`src/rtl/drum_voice_mixer_pkg.sv`:
```
// Shared definitions for the drum voice mixer and its output-stage helpers.
// Holds default widths, the 12-bit sample limits, the shift-field width and
// the mixer state encoding.
package drum_voice_mixer_pkg;

  localparam int WIDTH_DEF     = 12;
  localparam int ACC_WIDTH_DEF = 15;
  localparam int SHIFT_W       = 2;

  localparam int SAMPLE_MAX = 2047;
  localparam int SAMPLE_MIN = -2048;

  typedef enum logic [1:0] {
    IDLE  = 2'd0,
    ACCUM = 2'd1,
    SAT   = 2'd2
  } state_t;

endpackage

```
`src/rtl/drum_voice_mixer_saturator.sv`:
```
// sample_saturator: combinational signed clamp from ACC_WIDTH to WIDTH.
// Ports:
//   i_acc    - signed accumulator value (ACC_WIDTH bits)
//   o_sample - i_acc clamped to the signed WIDTH-bit range
module sample_saturator
  import drum_voice_mixer_pkg::*;
#(
  parameter int WIDTH     = WIDTH_DEF,
  parameter int ACC_WIDTH = ACC_WIDTH_DEF
) (
  input  logic signed [ACC_WIDTH-1:0] i_acc,
  output logic signed [WIDTH-1:0]     o_sample
);

  // Largest positive WIDTH-bit value, held at accumulator width; its bitwise
  // complement is the most negative WIDTH-bit value.
  localparam logic signed [ACC_WIDTH-1:0] MAX_V =
    ACC_WIDTH'((64'sd1 <<< (WIDTH - 1)) - 64'sd1);
  localparam logic signed [ACC_WIDTH-1:0] MIN_V = ~MAX_V;

  always_comb begin
    if (i_acc > MAX_V) begin
      o_sample = MAX_V[WIDTH-1:0];
    end else if (i_acc < MIN_V) begin
      o_sample = MIN_V[WIDTH-1:0];
    end else begin
      o_sample = i_acc[WIDTH-1:0];
    end
  end

endmodule

```
`src/rtl/drum_voice_mixer.sv`:
```
// drum_voice_mixer: on each `ready` strobe, snapshots the drum voices and
// sums the active ones (each arithmetically right-shifted by its own
// attenuation) one voice per clock through a single adder, then saturates
// to a signed WIDTH-bit sample and pulses `start` for the effect chain.
// Ports:
//   clock, reset    - system clock, asynchronous active-high reset
//   ready           - one-cycle audio-rate strobe that launches a mix
//   enable          - when low at the strobe, the mix result is forced to 0
//   voice_samples   - packed signed samples, voice i at [i*WIDTH +: WIDTH]
//   voice_active    - per-voice include flag
//   voice_shift     - per-voice 2-bit arithmetic right shift
//   clear_overrun   - synchronous clear of the sticky overrun flag
//   mixed_sample    - registered, saturated mix; holds between mixes
//   start           - one-cycle pulse when a new mixed_sample is presented
//   busy            - high while a mix is in progress
//   overrun         - sticky; a strobe arrived while busy and was dropped
module drum_voice_mixer
  import drum_voice_mixer_pkg::*;
#(
  parameter int NUM_VOICES = 4,
  parameter int WIDTH      = WIDTH_DEF,
  parameter int ACC_WIDTH  = ACC_WIDTH_DEF
) (
  input  logic                          clock,
  input  logic                          reset,
  input  logic                          ready,
  input  logic                          enable,
  input  logic [NUM_VOICES*WIDTH-1:0]   voice_samples,
  input  logic [NUM_VOICES-1:0]         voice_active,
  input  logic [NUM_VOICES*SHIFT_W-1:0] voice_shift,
  input  logic                          clear_overrun,
  output logic signed [WIDTH-1:0]       mixed_sample,
  output logic                          start,
  output logic                          busy,
  output logic                          overrun
);

  localparam int IDX_W = $clog2(NUM_VOICES);
  localparam logic [IDX_W-1:0] LAST_IDX = IDX_W'(NUM_VOICES - 1);

  state_t r_state;
  state_t w_next;

  logic signed [ACC_WIDTH-1:0] r_acc;
  logic [IDX_W-1:0]            r_idx;

  // Snapshot taken at the launching strobe; inputs are not re-read mid-mix.
  logic signed [WIDTH-1:0]   r_samples [NUM_VOICES];
  logic [SHIFT_W-1:0]        r_shift   [NUM_VOICES];
  logic [NUM_VOICES-1:0]     r_active;
  logic                      r_enable;

  logic signed [WIDTH-1:0]     w_sel;
  logic signed [WIDTH-1:0]     w_shr;
  logic signed [ACC_WIDTH-1:0] w_term;
  logic signed [WIDTH-1:0]     w_sat;

  assign busy = (r_state != IDLE);

  // Current voice term: arithmetic shift floors toward minus infinity, then
  // the signed size cast sign-extends to accumulator width.
  assign w_sel  = r_samples[r_idx];
  assign w_shr  = w_sel >>> r_shift[r_idx];
  assign w_term = ACC_WIDTH'(w_shr);

  sample_saturator #(
    .WIDTH     (WIDTH),
    .ACC_WIDTH (ACC_WIDTH)
  ) u_sat (
    .i_acc    (r_acc),
    .o_sample (w_sat)
  );

  always_ff @(posedge clock or posedge reset) begin
    if (reset) begin
      r_state <= IDLE;
    end else begin
      r_state <= w_next;
    end
  end

  always_comb begin
    w_next = r_state;
    case (r_state)
      IDLE:    if (ready) w_next = ACCUM;
      ACCUM:   if (r_idx == LAST_IDX) w_next = SAT;
      SAT:     w_next = IDLE;
      default: w_next = IDLE;
    endcase
  end

  // Stage p0: input snapshot at the launching strobe.
  always_ff @(posedge clock) begin
    if (r_state == IDLE && ready) begin
      r_enable <= enable;
      r_active <= voice_active;
      for (int i = 0; i < NUM_VOICES; i++) begin
        r_samples[i] <= voice_samples[i*WIDTH +: WIDTH];
        r_shift[i]   <= voice_shift[i*SHIFT_W +: SHIFT_W];
      end
    end
  end

  // Stage p1: accumulate one voice per clock, then saturate and present.
  always_ff @(posedge clock or posedge reset) begin
    if (reset) begin
      r_acc        <= '0;
      r_idx        <= '0;
      mixed_sample <= '0;
      start        <= 1'b0;
    end else begin
      start <= 1'b0;
      case (r_state)
        IDLE: begin
          if (ready) begin
            r_acc <= '0;
            r_idx <= '0;
          end
        end
        ACCUM: begin
          if (r_active[r_idx]) r_acc <= r_acc + w_term;
          r_idx <= r_idx + IDX_W'(1);
        end
        SAT: begin
          mixed_sample <= r_enable ? w_sat : '0;
          start        <= 1'b1;
        end
        default: ;
      endcase
    end
  end

  // A strobe outside IDLE (including the SAT->IDLE edge) is dropped; a new
  // overrun beats a simultaneous clear.
  always_ff @(posedge clock or posedge reset) begin
    if (reset) begin
      overrun <= 1'b0;
    end else if (ready && busy) begin
      overrun <= 1'b1;
    end else if (clear_overrun) begin
      overrun <= 1'b0;
    end
  end

endmodule

```
`config.mk`:
```
export PLATFORM = ihp-sg13g2
export DESIGN_NAME = drum_voice_mixer
export DESIGN_NICKNAME = d
export VERILOG_FILES = /design/src/rtl/drum_voice_mixer_pkg.sv /design/src/rtl/drum_voice_mixer_saturator.sv /design/src/rtl/drum_voice_mixer.sv
export SDC_FILE = /design/constraint.sdc
export NUM_CORES = 1
export LEC_CHECK = 0
export BUFFER_PORTS_ARGS = -buffer_cell sg13g2_buf_2
export CELL_PAD_IN_SITES_DETAIL_PLACEMENT = 0
export CELL_PAD_IN_SITES_GLOBAL_PLACEMENT = 1
export CORE_ASPECT_RATIO = 1.5
export CORE_MARGIN = 18
export CORE_UTILIZATION = 40
export DETAILED_ROUTE_END_ITERATION = 16
export PLACE_DENSITY_LB_ADDON = 0.3
export REMOVE_ABC_BUFFERS = 1
export SYNTH_ARGS = -nofsm -noshare
export SYNTH_HDL_FRONTEND = slang
export SYNTH_HIERARCHICAL = 1
export SYNTH_SLANG_ARGS = --single-unit
export TNS_END_PERCENT = 5
```
`constraint.sdc`:
```
create_clock -name clock -period 4.3 [get_ports clock]
set_clock_uncertainty 0.2 [all_clocks]
set_input_delay 0.215 -clock clock [delete_from_list [all_inputs] [get_ports clock]]
set_output_delay 0.215 -clock clock [all_outputs]
set_load 0.1 [all_outputs]
```
==> results.md, run 1 <==
* Drt drc at 0
* Most used flip-flop cell after synthesis: dfrbpq_1
* Core area at 25000 sq um
* Most common cell in the netlist: dfrbpq_1
* Max_cap viols at 0
* CP Max Fanout at 8
* Worst-path clk slew at 0.03 ns
* WL final at 19000 um
* Later-pin clock latency in the skew report at 0.31 ns
* Die footprint at 38400 sq um
* Mapped Avg Cell Area at 18.4 sq um
* Total CTS buffers at 17
* CTS Sinks at 94
* Cts hold-fix bufs at 64
* Multi-input logic area at 4870 sq um
* Most frequent cells after synthesis: 94 x dfrbpq_1, 80 x mux2_1, 50 x nand3_1, 44 x o21ai_1, 32 x inv_1
* First-pass GRT wire length at 30400 um
* Initial antenna violation count at 0
* Clock buffer depth at 2
* Final slew viol count at 0
* Postcts setup bufs at 0
* CP Data Arrival Time at 3.01 ns
* Most area-hungry cell type in the Yosys netlist: dfrbpq_1
* DR vias at 4580
* Gr usage total at 0.0678
* Wire length per cell at 24.5 um
* Worst Tran Pin Value at 0.376 ns
* Largest net degree at the start of global routing at 17
* Number of well taps at 0
* Failing checks: fanout limit
* Final count of hold timing violations at 0
* Worst EP required at 4.27 ns
* FF-to-FF setup slack at 1.26 ns
* Setup crit end kind: register
* # resized after CTS at 0
* HPWL after DPL at 14700 um
* Yosys warnings at 4
* Layout cell share with drive strength beyond 1 at 0.134
* I/O Buffers at 79
* Yosys reg bits at 94
* FF/Latch Area at 4600 sq um
* Slew headroom at 0.850
* H-tree levels at 4
* HP Class: in -> async
* FF-to-FF End: r_acc[13]
* GPL Wtd Cong at 0.530
* Period minus WS final at 3.04 ns
* Tcrit/Tclk final at 0.706
* Post-synthesis cell area at 10100 sq um
* DRT iter0 DRCs at 261
* Largest cells by area after synthesis: dfrbpq_1 45%, mux2_1 14%, mux4_1 6.4%
* CTS tree: done
* DR vias/cell at 5.90
* # fillers at 1364
* Post-synthesis sequential area ratio at 0.454
* Fin cells at 776
* Yosys cell types at 40
* Post-route setup TNS at 0 ns
* Dpl cells at 693
* Max-fanout violation count at 1
* R2R depth at 13
* Worst Setup Path Type: reg -> reg
* Nature of the critical path startpoint: register
* Post-synth top area share at 0.454
* Vias in the first global route at 4681
* Final nets at 841
* Area growth syn-to-layout at 27.8%
* Grt ovf at 0
* I/O pin total at 80
* Starting Density at 0.406
* RSZ-0062 raised after global routing: false
* Height of the chip at 231 um
* Status: finished, violations left
* Area after DPL at 11200 sq um
* Die span in x at 166 um
* Cells after Synth at 551
* Antenna Violating Nets Remaining at 0
* Layout Utilization at 0.519
* FP Rows at 51
* TritonRoute pass-1 iters at 6
* F_max at 0.329 GHz
* Diodes inserted at 0
* Final setup vio count at 0
* Fin area at 13000 sq um
* R2R Path Start: r_idx[0]
* Root Driver: buf_8
routing by layer:
metal | wire [um] | up-vias | track usage
Metal4 | 394 | 0 | 0
Metal1 | - | 2457 | -
Metal2 | 10900 | 2052 | 0.185
Metal5 | 0 | - | 0
Metal3 | 7750 | 71 | 0.0971
per-stage QoR:
step,setup WS (ns),hold WS [ns]
floorplan,1.10,0.0992
global placement,1.39,0.0868
detailed placement,1.32,0.0886
CTS,1.29,0.0693
global route,1.05,0.0424
finish,1.26,0.0733
state kept, by name (all words and copies together), names as in the netlist:
signal	cells
r_active	4
mixed_sample	12
r_shift	8
r_acc	15
start	1
r_idx	2
r_state	2
overrun	1
r_enable	1
r_samples	48
worst max-delay path by stage:
stage	from	to	cells after the start
6_report	r_idx[0]	r_acc[13]	13
3_3_place_gp	r_idx[0]	r_acc[13]	13
3_5_place_dp	r_idx[0]	r_acc[13]	13
5_1_grt	r_idx[0]	r_acc[13]	13
2_1_floorplan	r_state[0]	r_acc[8]	6
4_1_cts	r_idx[0]	r_acc[13]	13
placed cells by master (no fill, tap or decap), types with 2 or more instances in the layout:
cell	count
a221oi_1	6
buf_1	47
a21o_1	19
and3_1	5
tiehi	61
or2_1	8
mux4_1	17
nor4_1	2
nand3_1	50
o21ai_1	44
and2_1	13
and4_1	2
inv_1	34
nand2_1	24
or3_1	3
mux2_1	80
nand4_1	11
dfrbpq_1	94
nor3_1	13
nand3b_1	3
buf_2	79
or4_1	2
dlygate4sd3_1	64
xnor2_1	6
a22oi_1	12
nand2b_1	7
a21oi_1	11
nor2_1	24
buf_16	16
nor2b_1	9
cell type report:
class                           count  share of cell area
Clock buffer                       17              0.0578
Clock inverter                      2            0.000840
Inverter                           33              0.0140
Multi-Input combinational cell    379               0.376
Sequential cell                    94               0.355
Tie cell                           61              0.0342
Timing Repair Buffer              190               0.162
cells by family after synthesis:
family	Yosys count	synth area share
XOR/XNOR	7	0.0100
buffers and inverters	77	0.0655
multiplexers	98	0.209
AND/OR/NAND/NOR	181	0.165
other	1	0.000716
AO/OA/AOI/OAI	93	0.0958
flip-flops	94	0.454
worst max-delay path, stage by stage, from the launching register on:
cell and delay, ns:
dfrbpq_1 0.40, mux4_1 0.33, buf_1 0.18, mux2_2 0.19, buf_1 0.15, a21o_1 0.15
a221oi_1 0.08, a21o_1 0.20, o21ai_1 0.13, nand3_1 0.21, or4_2 0.32, and3_2 0.12
mux2_1 0.14, nand4_1 0.10
Power of run 1 is not shown: default switching activity piles up to over one toggle a cycle in this logic, so the estimate is an artifact.
==> inputs of run 2 (changes only) <==
- clock period: 4.3 -> 2.85 ns (I/O delays scaled with it)
==> results.md, run 2 (synthesis results as in run 1) <==
* Crit path launch: r_idx[0]
* R2R depth at 13
* Gr usage total at 0.0679
* Clock buffer depth at 2
* H-tree levels at 4
* Post-route setup TNS at 0 ns
* Final slew viol count at 0
* Starting Density at 0.406
* FF-to-FF setup slack at 0.21 ns
* Number of well taps at 0
* Cts hold-fix bufs at 65
* CP Data Arrival Time at 2.60 ns
* Max FFs per register at 48
* CTS tree: done
* Later-pin clock latency in the skew report at 0.30 ns
* Total CTS buffers at 17
* Top Registers: r_samples (48), r_acc (15), mixed_sample (12)
* Layout cell share with drive strength beyond 1 at 0.140
* Postcts setup bufs at 0
* Grt ovf at 0
* FF/Latch Area at 4600 sq um
* RSZ-0062 raised after global routing: false
* I/O pin total at 80
* HPWL after DPL at 15100 um
* Largest reg by FF count: r_samples
* Setup crit end kind: register
* Slew headroom at 0.889
* Worst Setup Path Type: reg -> reg
* Max-fanout violation count at 1
* Die footprint at 38400 sq um
* Antenna Violating Nets Remaining at 0
* Wire length per cell at 24.3 um
* CTS Sinks at 94
* Worst EP required at 2.81 ns
* # resized after CTS at 0
* Status: finished, violations left
* R2R Path Start: r_idx[0]
* Max_cap viols at 0
* DRT iter0 DRCs at 191
* Die span in x at 166 um
* GPL Wtd Cong at 0.530
* FP Rows at 51
* Height of the chip at 231 um
* Root Driver: buf_8
* Layout Utilization at 0.524
* Dpl cells at 702
* Final count of hold timing violations at 0
* Drt drc at 0
* Fin cells at 786
* Worst Tran Pin Value at 0.278 ns
* Critical path capture point: r_acc[13]
* Most common cell after layout, fill and taps aside: dfrbpq_1
* FF-to-FF End: r_acc[13]
* First-pass GRT wire length at 30400 um
* HP Class: reg -> reg
* TritonRoute pass-1 iters at 4
* Tcrit/Tclk final at 0.926
* Multi-input logic area at 4870 sq um
* DR vias at 4572
* Vias in the first global route at 4759
* Largest net degree at the start of global routing at 17
* Period minus WS final at 2.64 ns
* Nature of the critical path startpoint: register
* CP Max Fanout at 7
* I/O Buffers at 79
* Final nets at 851
* Failing checks: fanout limit
* Diodes inserted at 0
* Initial antenna violation count at 0
* Final setup vio count at 0
* WL final at 19100 um
* F_max at 0.379 GHz
* Most frequent cells in the layout: 94 x dfrbpq_1, 82 x buf_2, 80 x mux2_1, 65 x dlygate4sd3_1, 61 x tiehi
* Worst-path clk slew at 0.03 ns
* Area growth syn-to-layout at 29.0%
* # fillers at 1375
* Core area at 25000 sq um
* DR vias/cell at 5.82
-- run 2: worst min path at each step --
stage / depth (start not counted) / slack, ns / from / to
2_1_floorplan: 2 / 0.07 / clear_overrun / overrun
3_3_place_gp: 2 / 0.09 / mixed_sample[6] / mixed_sample[6]
3_5_place_dp: 2 / 0.09 / mixed_sample[3] / mixed_sample[3]
4_1_cts: 2 / 0.1 / mixed_sample[5] / mixed_sample[5]
5_1_grt: 2 / 0.11 / mixed_sample[4] / mixed_sample[4]
6_report: 2 / 0.09 / mixed_sample[10] / mixed_sample[10]
-- run 2: area by class of cell --
| class | instances | area share |
|---|---|---|
| Clock inverter | 2 | 0.000832 |
| Clock buffer | 17 | 0.0573 |
| Sequential cell | 94 | 0.352 |
| Tie cell | 61 | 0.0338 |
| Inverter | 33 | 0.0139 |
| Timing Repair Buffer | 200 | 0.170 |
| Multi-Input combinational cell | 379 | 0.372 |
-- run 2: metrics by stage --
stage	hold slack (ns)	area (sq um)	setup WS [ns]
after global routing	0.115	13100	0.0719
after CTS	0.0993	13100	0.226
after detailed placement	0.0892	11300	0.247
after floorplan	0.0651	10100	-0.354
after global placement	0.0865	11300	0.331
final	0.0932	13100	0.210
-- run 2: routing by layer --
metal | global-route usage | up-vias | wire length, um
Metal4 | 0.00188 | 0 | 551
Metal3 | 0.0973 | 92 | 7590
Metal1 | - | 2479 | -
Metal2 | 0.183 | 2001 | 10900
Metal5 | 0 | - | 0
-- run 2: worst max-delay path, stage by stage (launching register included) --
cell and delay, ns:
dfrbpq_1 0.22, buf_8 0.12, buf_1 0.14, mux4_1 0.19
mux2_1 0.13, nand4_1 0.18, and3_1 0.15, a21o_1 0.16
o21ai_1 0.13, nand3_1 0.22, or4_2 0.32, and3_2 0.12
mux2_1 0.14, nand4_1 0.09
Power of run 2 is left out for the same reason.
==> inputs of run 3 (changes only) <==
- CORE_ASPECT_RATIO: 1.5 -> 1.2
==> results.md, run 3 (synthesis results as in run 1) <==
* Die footprint at 38200 sq um
* Hold path startpoint: mixed_sample[1]
* Total CTS buffers at 17
* Slew headroom at 0.886
* TritonRoute pass-1 iters at 4
* Most common cell after layout, fill and taps aside: dfrbpq_1
* Starting Density at 0.411
* DRT iter0 DRCs at 212
* Failing checks: fanout limit
* Layout cell share with drive strength beyond 1 at 0.139
* Most frequent cells in the layout: 94 x dfrbpq_1, 83 x buf_2, 80 x mux2_1, 65 x dlygate4sd3_1, 61 x tiehi
* Clock buffer depth at 2
* DR vias at 4652
* Die span in x at 181 um
* Final slew viol count at 0
* Drt drc at 0
* Final count of hold timing violations at 0
* Largest net degree at the start of global routing at 17
* Max-fanout violation count at 1
* Gr usage total at 0.0666
* Top Registers: r_samples (48), r_acc (15), mixed_sample (12)
* Initial antenna violation count at 0
* Worst Tran Pin Value at 0.287 ns
* H-tree levels at 4
* Nature of the critical path startpoint: register
* F_max at 0.377 GHz
* Antenna Violating Nets Remaining at 0
* # fillers at 1324
* Final setup vio count at 0
* FP Rows at 45
* CTS Sinks at 94
* DR vias/cell at 5.95
* Worst Setup Path Type: reg -> reg
* Grt ovf at 0
* Tcrit/Tclk final at 0.931
* Worst-path clk slew at 0.03 ns
* Setup ws final at 0.198 ns
* WL final at 18800 um
* Diodes inserted at 0
* Period minus WS final at 2.65 ns
* HPWL after DPL at 14500 um
* CTS tree: done
* Status: finished, violations left
* FF/Latch Area at 4600 sq um
* Later-pin clock latency in the skew report at 0.30 ns
* R2R Path Start: r_idx[0]
* Max_cap viols at 0
* Postcts setup bufs at 0
* Crit path launch: r_idx[0]
* CP Data Arrival Time at 2.63 ns
* # resized after CTS at 0
* GPL Wtd Cong at 0.539
* Wire length per cell at 24.0 um
* Number of well taps at 0
* Height of the chip at 210 um
* I/O Buffers at 79
* Root Driver: buf_8
* Core area at 24700 sq um
* Worst EP required at 2.82 ns
* RSZ-0062 raised after global routing: false
* Area growth syn-to-layout at 28.5%
* Max FFs per register at 48
* Multi-input logic area at 4870 sq um
* Pre-CTS WS at 0.197 ns
* Vias in the first global route at 4705
* I/O pin total at 80
* Setup crit end kind: register
* First-pass GRT wire length at 29800 um
* HP Class: reg -> reg
* CP Max Fanout at 8
* Final nets at 847
* Largest reg by FF count: r_samples
run 3: cell types whose count changed in the layout (fill, tap and decap cells not counted):
cell | before | now
buf_1 | 50 | 47
buf_2 | 82 | 83
buf_4 | 1 | 0
buf_8 | 3 | 2
run 3: final timing paths:
| check | endpoint | depth (start not counted) | slack, ns |
|---|---|---|---|
| max | r_acc[13] | 12 | 0.20 |
| min | mixed_sample[1] | 2 | 0.09 |
| max reg2reg | r_acc[13] | 12 | 0.20 |
| min reg2reg | mixed_sample[1] | 2 | 0.09 |
| max in group asynchronous | r_acc[3] | 5 | 1.55 |
| min in group asynchronous | start | 3 | 0.33 |
run 3: metrics by stage:
stage	cell area, sq um	TNS (ns)	hold WS, ns	utilization	cells
4_1_cts	13000	0	0.0991	0.529	782
3_5_place_dp	11200	0	0.0898	0.455	698
2_1_floorplan	10100	-6.68	0.0651	-	567
3_3_place_gp	11200	0	0.0872	0.455	698
6_report	13000	0	0.0946	0.529	782
5_1_grt	13000	0	0.112	0.529	782
run 3: timing repair:
item,CTS,global route
hold endpoints to repair,69,0
setup endpoints to repair,0,0
hold buffers,65,0
run 3: routing by layer:
| layer | global-route usage | vias to the layer above | routed length (um) |
|---|---|---|---|
| Metal5 | 0 | - | 0 |
| Metal4 | 0 | 0 | 220 |
| Metal3 | 0.103 | 49 | 8030 |
| Metal2 | 0.171 | 2133 | 10600 |
| Metal1 | - | 2470 | - |
run 3: final cells by class:
type	instances	share of cell area
Clock buffer	17	0.0575
Clock inverter	2	0.000835
Inverter	33	0.0139
Multi-Input combinational cell	379	0.373
Sequential cell	94	0.353
Tie cell	61	0.0340
Timing Repair Buffer	196	0.167
run 3: critical path, stage by stage, from the launching register on:
cell and delay (ns):
dfrbpq_1 0.20, buf_2 0.19, buf_8 0.15, mux4_1 0.30
mux2_1 0.19, nand2b_1 0.11, a221oi_1 0.20, or4_1 0.16
nand3_1 0.18, or4_2 0.31, and3_2 0.12, mux2_1 0.13
nand4_1 0.08
Power of run 3 is left out for the same reason.
